==> src/rtl/exe5.sv <==
// exe5: registered operand selector/combiner.
// Three priority controls (a > b > c) choose between in1, in2, their XOR,
// the complement of in2, or zero; the choice is registered on out1 with a
// single cycle of latency. A synchronous active-low reset clears out1.
module exe5 #(
  parameter int WIDTH = 3
) (
  input  logic             clk,
  input  logic             rst_n,
  input  logic [WIDTH-1:0] in1,
  input  logic [WIDTH-1:0] in2,
  input  logic             a,
  input  logic             b,
  input  logic             c,
  output logic [WIDTH-1:0] out1
);

  logic [WIDTH-1:0] nxt;

  // Priority select of the next output value; a dominates b, b dominates c.
  always_comb begin
    // NOTE: assigning a default first guarantees every path drives nxt, so no latch is inferred.
    nxt = '0;
    if (a) begin
      // b and c are not examined here, so unknowns on them cannot leak into out1.
      nxt = in1;
    end else if (b) begin
      nxt = c ? in2 : (in1 ^ in2);
    end else if (c) begin
      nxt = ~in2;
    end
  end

  // Output register with synchronous active-low clear.
  always_ff @(posedge clk) begin
    // NOTE: non-blocking assignment keeps register updates order-independent across always_ff blocks.
    if (!rst_n) begin
      out1 <= '0;
    end else begin
      out1 <= nxt;
    end
  end

endmodule

==> config.mk <==
export PLATFORM = ihp-sg13g2
export DESIGN_NAME = exe5
export DESIGN_NICKNAME = d
export VERILOG_FILES = /design/src/rtl/exe5.sv
export SDC_FILE = /design/constraint.sdc
export NUM_CORES = 1
export LEC_CHECK = 0
export BUFFER_PORTS_ARGS = -buffer_cell sg13g2_buf_2
export CAP_MARGIN = 40
export CORE_AREA = 22 22 85 88
export CTS_BUF_LIST = sg13g2_buf_8 sg13g2_buf_16
export DETAILED_ROUTE_END_ITERATION = 10
export DIE_AREA = 0 0 107 110
export GPL_ROUTABILITY_DRIVEN = 0
export PLACE_DENSITY_LB_ADDON = 0.25
export SKIP_LAST_GASP = 1
export SYNTH_ARGS = -nofsm -noshare
export SYNTH_HDL_FRONTEND = slang
export SYNTH_SLANG_ARGS = --single-unit
==> constraint.sdc <==
create_clock -name clk -period 0.8 [get_ports clk]
set_input_delay 0.12 -clock clk [delete_from_list [all_inputs] [get_ports clk]]
set_output_delay 0.12 -clock clk [all_outputs]
set_load 0.03 [all_outputs]
Yosys cells after proc, flatten, opt, wreduce, memory -nomap -nowiden
Cells that the tools add are included.
{ "totals": {"regBits": 3, "latchBits": 0, "mem_bits_rw": 0, "mem_bits_ro": 0, "n_memories": 0} }
{ "classes": {"addsub": 0, "n_mul": 0, "div": 0, "n_lt_le_gt_ge": 0, "n_eq_ne": 0, "shifts": 0, "muxes": 4, "n_bitwise": 2, "reduce_logical": 0} }
{ "ops": {"columns": ["cell", "n"], "rows": [
  ["2-to-1 mux 3 bit", 4],
  ["NOT 3 bit", 1],
  ["XOR 3 bit", 1]
]} }

Depth between registers and ports, before layout
{ "depth": {"word_depth": 4, "depth_mapped": 4, "mapped_depth_nobuf": 4} }

Least setup slack after synthesis
Ideal clock, no wire load.
{ "synth_timing": {"kind": "in2reg", "from": "input port c", "to": "register out1[1]", "setup_time_ns": 0.123, "arrival_time_ns": 0.435, "required_ns": 0.677, "slack_ns": 0.242, "cell_stages": 4, "cell_sequence": "nand2b_2 > o21ai_1 > a221oi_1 > nor2b_1"} }
{ "synth_via": {"elab_chain_cells": 3} }
{ "synth_rtl": {"columns": ["item", "line", "text"], "rows": [
  ["start, declared", "14", "input logic c,"],
  ["2-to-1 mux 3 bit (on tied branches)", "29, 28", null],
  ["2-to-1 mux 3 bit (*)", "27", "end else if (b) begin"],
  ["2-to-1 mux 3 bit (*)", "24", "if (a) begin"],
  ["end signal, assigned", "40", "out1 <= nxt;"],
  ["end, declared", "15", "output logic [WIDTH-1:0] out1"]
]} }
Every way passes the cells marked *; elsewhere a longest branch is shown, timed or not.
A chain may end at the register's enable or synchronous reset.

Worst setup path after layout
Ends and elaborated chain as after synthesis.

==> metrics <==
outcome=complete, no violations; XOR/XNOR Fraction of Synth Area=approximately 7.7%; Initial Util=a little under a tenth; # fillers=320; routed len/inst=~21 µm; vias in the first global route=between 200 and 250; Seq cells post-synth=3; Pins Over Slew Limit=0; RSZ-0062 raised after global routing=no; largest registers=out1 x3; maximum VDD drop=around 0.5 mV; Post-CTS Resized=0; DR vias/cell=4.457; GRT Total Usage=1.267%; Tapcells=0; post-synthesis mux area share=0%; CTS tree=built; max-fanout violation count=0; min Tclk post-route=approximately 0.56 ns; most frequent cell after synthesis=o21ai_1; CP cell instances=buf_2 > nand2b_2 > o21ai_1 > a221oi_1 > nor2b_1; PortBufs=13; part of the Yosys area used for sequential elements=between 30% and 40%; Nets=58; die area=about 0.012 mm²; Die Height=~110 µm; fin crit share=69.90%; CTS Buf Count=3; top cells by area, synth=dfrbpq_1, o21ai_1, xnor2_1; P per Cell Area=1088 mW/mm²; worst setup path start=c; via count=~210; Synth Flop Type=dfrbpq_1; Netlist cell types=14; Max-Cap Viols=0; # diodes=0; Top reg by flops=out1; share of cells above drive strength 1=36.96%; Routed Antenna Nets=0; Avg Cell Area, Syn=between 10 and 15 µm²; Die Wd=between 100 and 150 µm; Root Driver=buf_8; maximum root-to-sink buffer count=2; slowest CP cell=nand2b_2; routed wire length=between 900 and 1000 µm; largest family of logic cells by synthesized area=simple AND/OR/NAND/NOR gates; Worst slew margin=a little over nine tenths; worst hold slack=between 0.15 and 0.2 ns; row count=17; Setup Viol. Count Final=0; simple-gate share of the synthesized area=about a quarter; worst hold path type=in -> reg; grt total ovfl=0; max reg flops=3; core area=a little over 0.004 mm²; I/O pin count=14; crit-path max FO=5; setup TNS=0 ns; maximum level of the CTS H-tree=1; initial drt markers=2; Worst Min Path Start=in1[2]; Clock transition at path regs=about 0.020 ns; first-pass GRT wire length=roughly 1500 µm; # hold bufs at CTS=0; most frequent cells after synthesis=o21ai_1, dfrbpq_1, nand2_1, nor2b_1; Synth Cell Area=between 300 and 400 µm²; Synth-to-Final Area Change=55.02%; arrival time at the worst endpoint=between 0.5 and 0.6 ns; Yosys top cell area share=~39%; largest area contributor in the netlist=dfrbpq_1; final hold vios=0; max incr delay on CP=roughly 0.12 ns; Critical Path Source Type=primary input; Req. time, crit path=roughly 0.80 ns; First-pass DRT Iterations=2; Compound-Gate Fraction of Synth Area=between 20% and 30%; Max Freq=between 1.5 and 2 GHz; WS Path Type=in -> reg; # DRC=0; initial antenna violation count=0; Gate Count Post-Synth=27; synth warn=1; largest net degree at the start of global routing=8; worst slew pin tran=between 0.1 and 0.15 ns; Setup Buffers After CTS=0; number of sinks on the clock net=3; CP Capture Type=flop; LEAKAGE=between 200 and 250 nW
power by group:
group	switching [W]	internal (W)	total, W
clock	0.0000690	0.000278	0.000347
sequential	0.00000128	0.000216	0.000218
combinational	0.0000402	0.0000349	0.0000751
total	0.000111	0.000529	0.000640
critical path: cells and delay by family:
family          cells  cell delay (ns)
simple gates        2             0.18
buf+inv             1             0.08
compound gates      2             0.18
layout by cell type, fill, tap and decap left out:
cell	Yosys	routed
a221oi_1	1	1
nand2_1	3	3
or2_1	1	1
nand2b_2	1	1
a21oi_1	1	1
xnor2_1	2	2
tiehi	1	3
buf_2	0	13
dfrbpq_1	3	3
nor3_1	1	1
buf_8	0	3
inv_1	1	2
nand3_1	2	2
nor2b_1	3	3
o21ai_1	5	5
a22oi_1	2	2
cells by family after synthesis:
group,count (synthesis)
compound gates,9
xor+xnor,2
buf+inv,1
flops,3
other cells,1
simple gates,11
final cells by class:
type                    instances  area (µm²)  share of cell area [%]
repair buffers                 13       117.9                   20.06
clock inverters                 1       5.443                  0.9259
flip-flops and latches          3       147.0                   25.00
clock buffers                   3       70.76                   12.04
tie cells                       3       21.77                   3.704
inverters                       1       5.443                  0.9259
multi-input cells              22       219.5                   37.35
final timing paths:
path                      end  slack (ns)  cells past startpoint
worst max-delay path  out1[1]        0.24                      5
worst min-delay path  out1[2]        0.17                      3
per-stage QoR:
stage	instances	util (%)	area (µm²)	setup WS, ns	total power [W]
5_1_grt	46	14.55	587.9	0.1769	0.0006687
2_1_floorplan	29	-	393.7	0.2420	0.0002574
3_5_place_dp	42	12.66	511.7	0.1139	0.0002952
4_1_cts	46	14.55	587.9	0.2351	0.0006473
3_3_place_gp	42	12.66	511.7	0.1018	0.0002955
6_report	46	14.55	587.9	0.2408	0.0006396
metal layers:
metal	vias up	routed length, µm	track usage (%)
Metal1	133	-	-
Metal2	72	666	3.840
Metal3	0	307	1.497
Metal4	0	0	0
Metal5	-	0	0
Power figures use the tool's default switching activity.
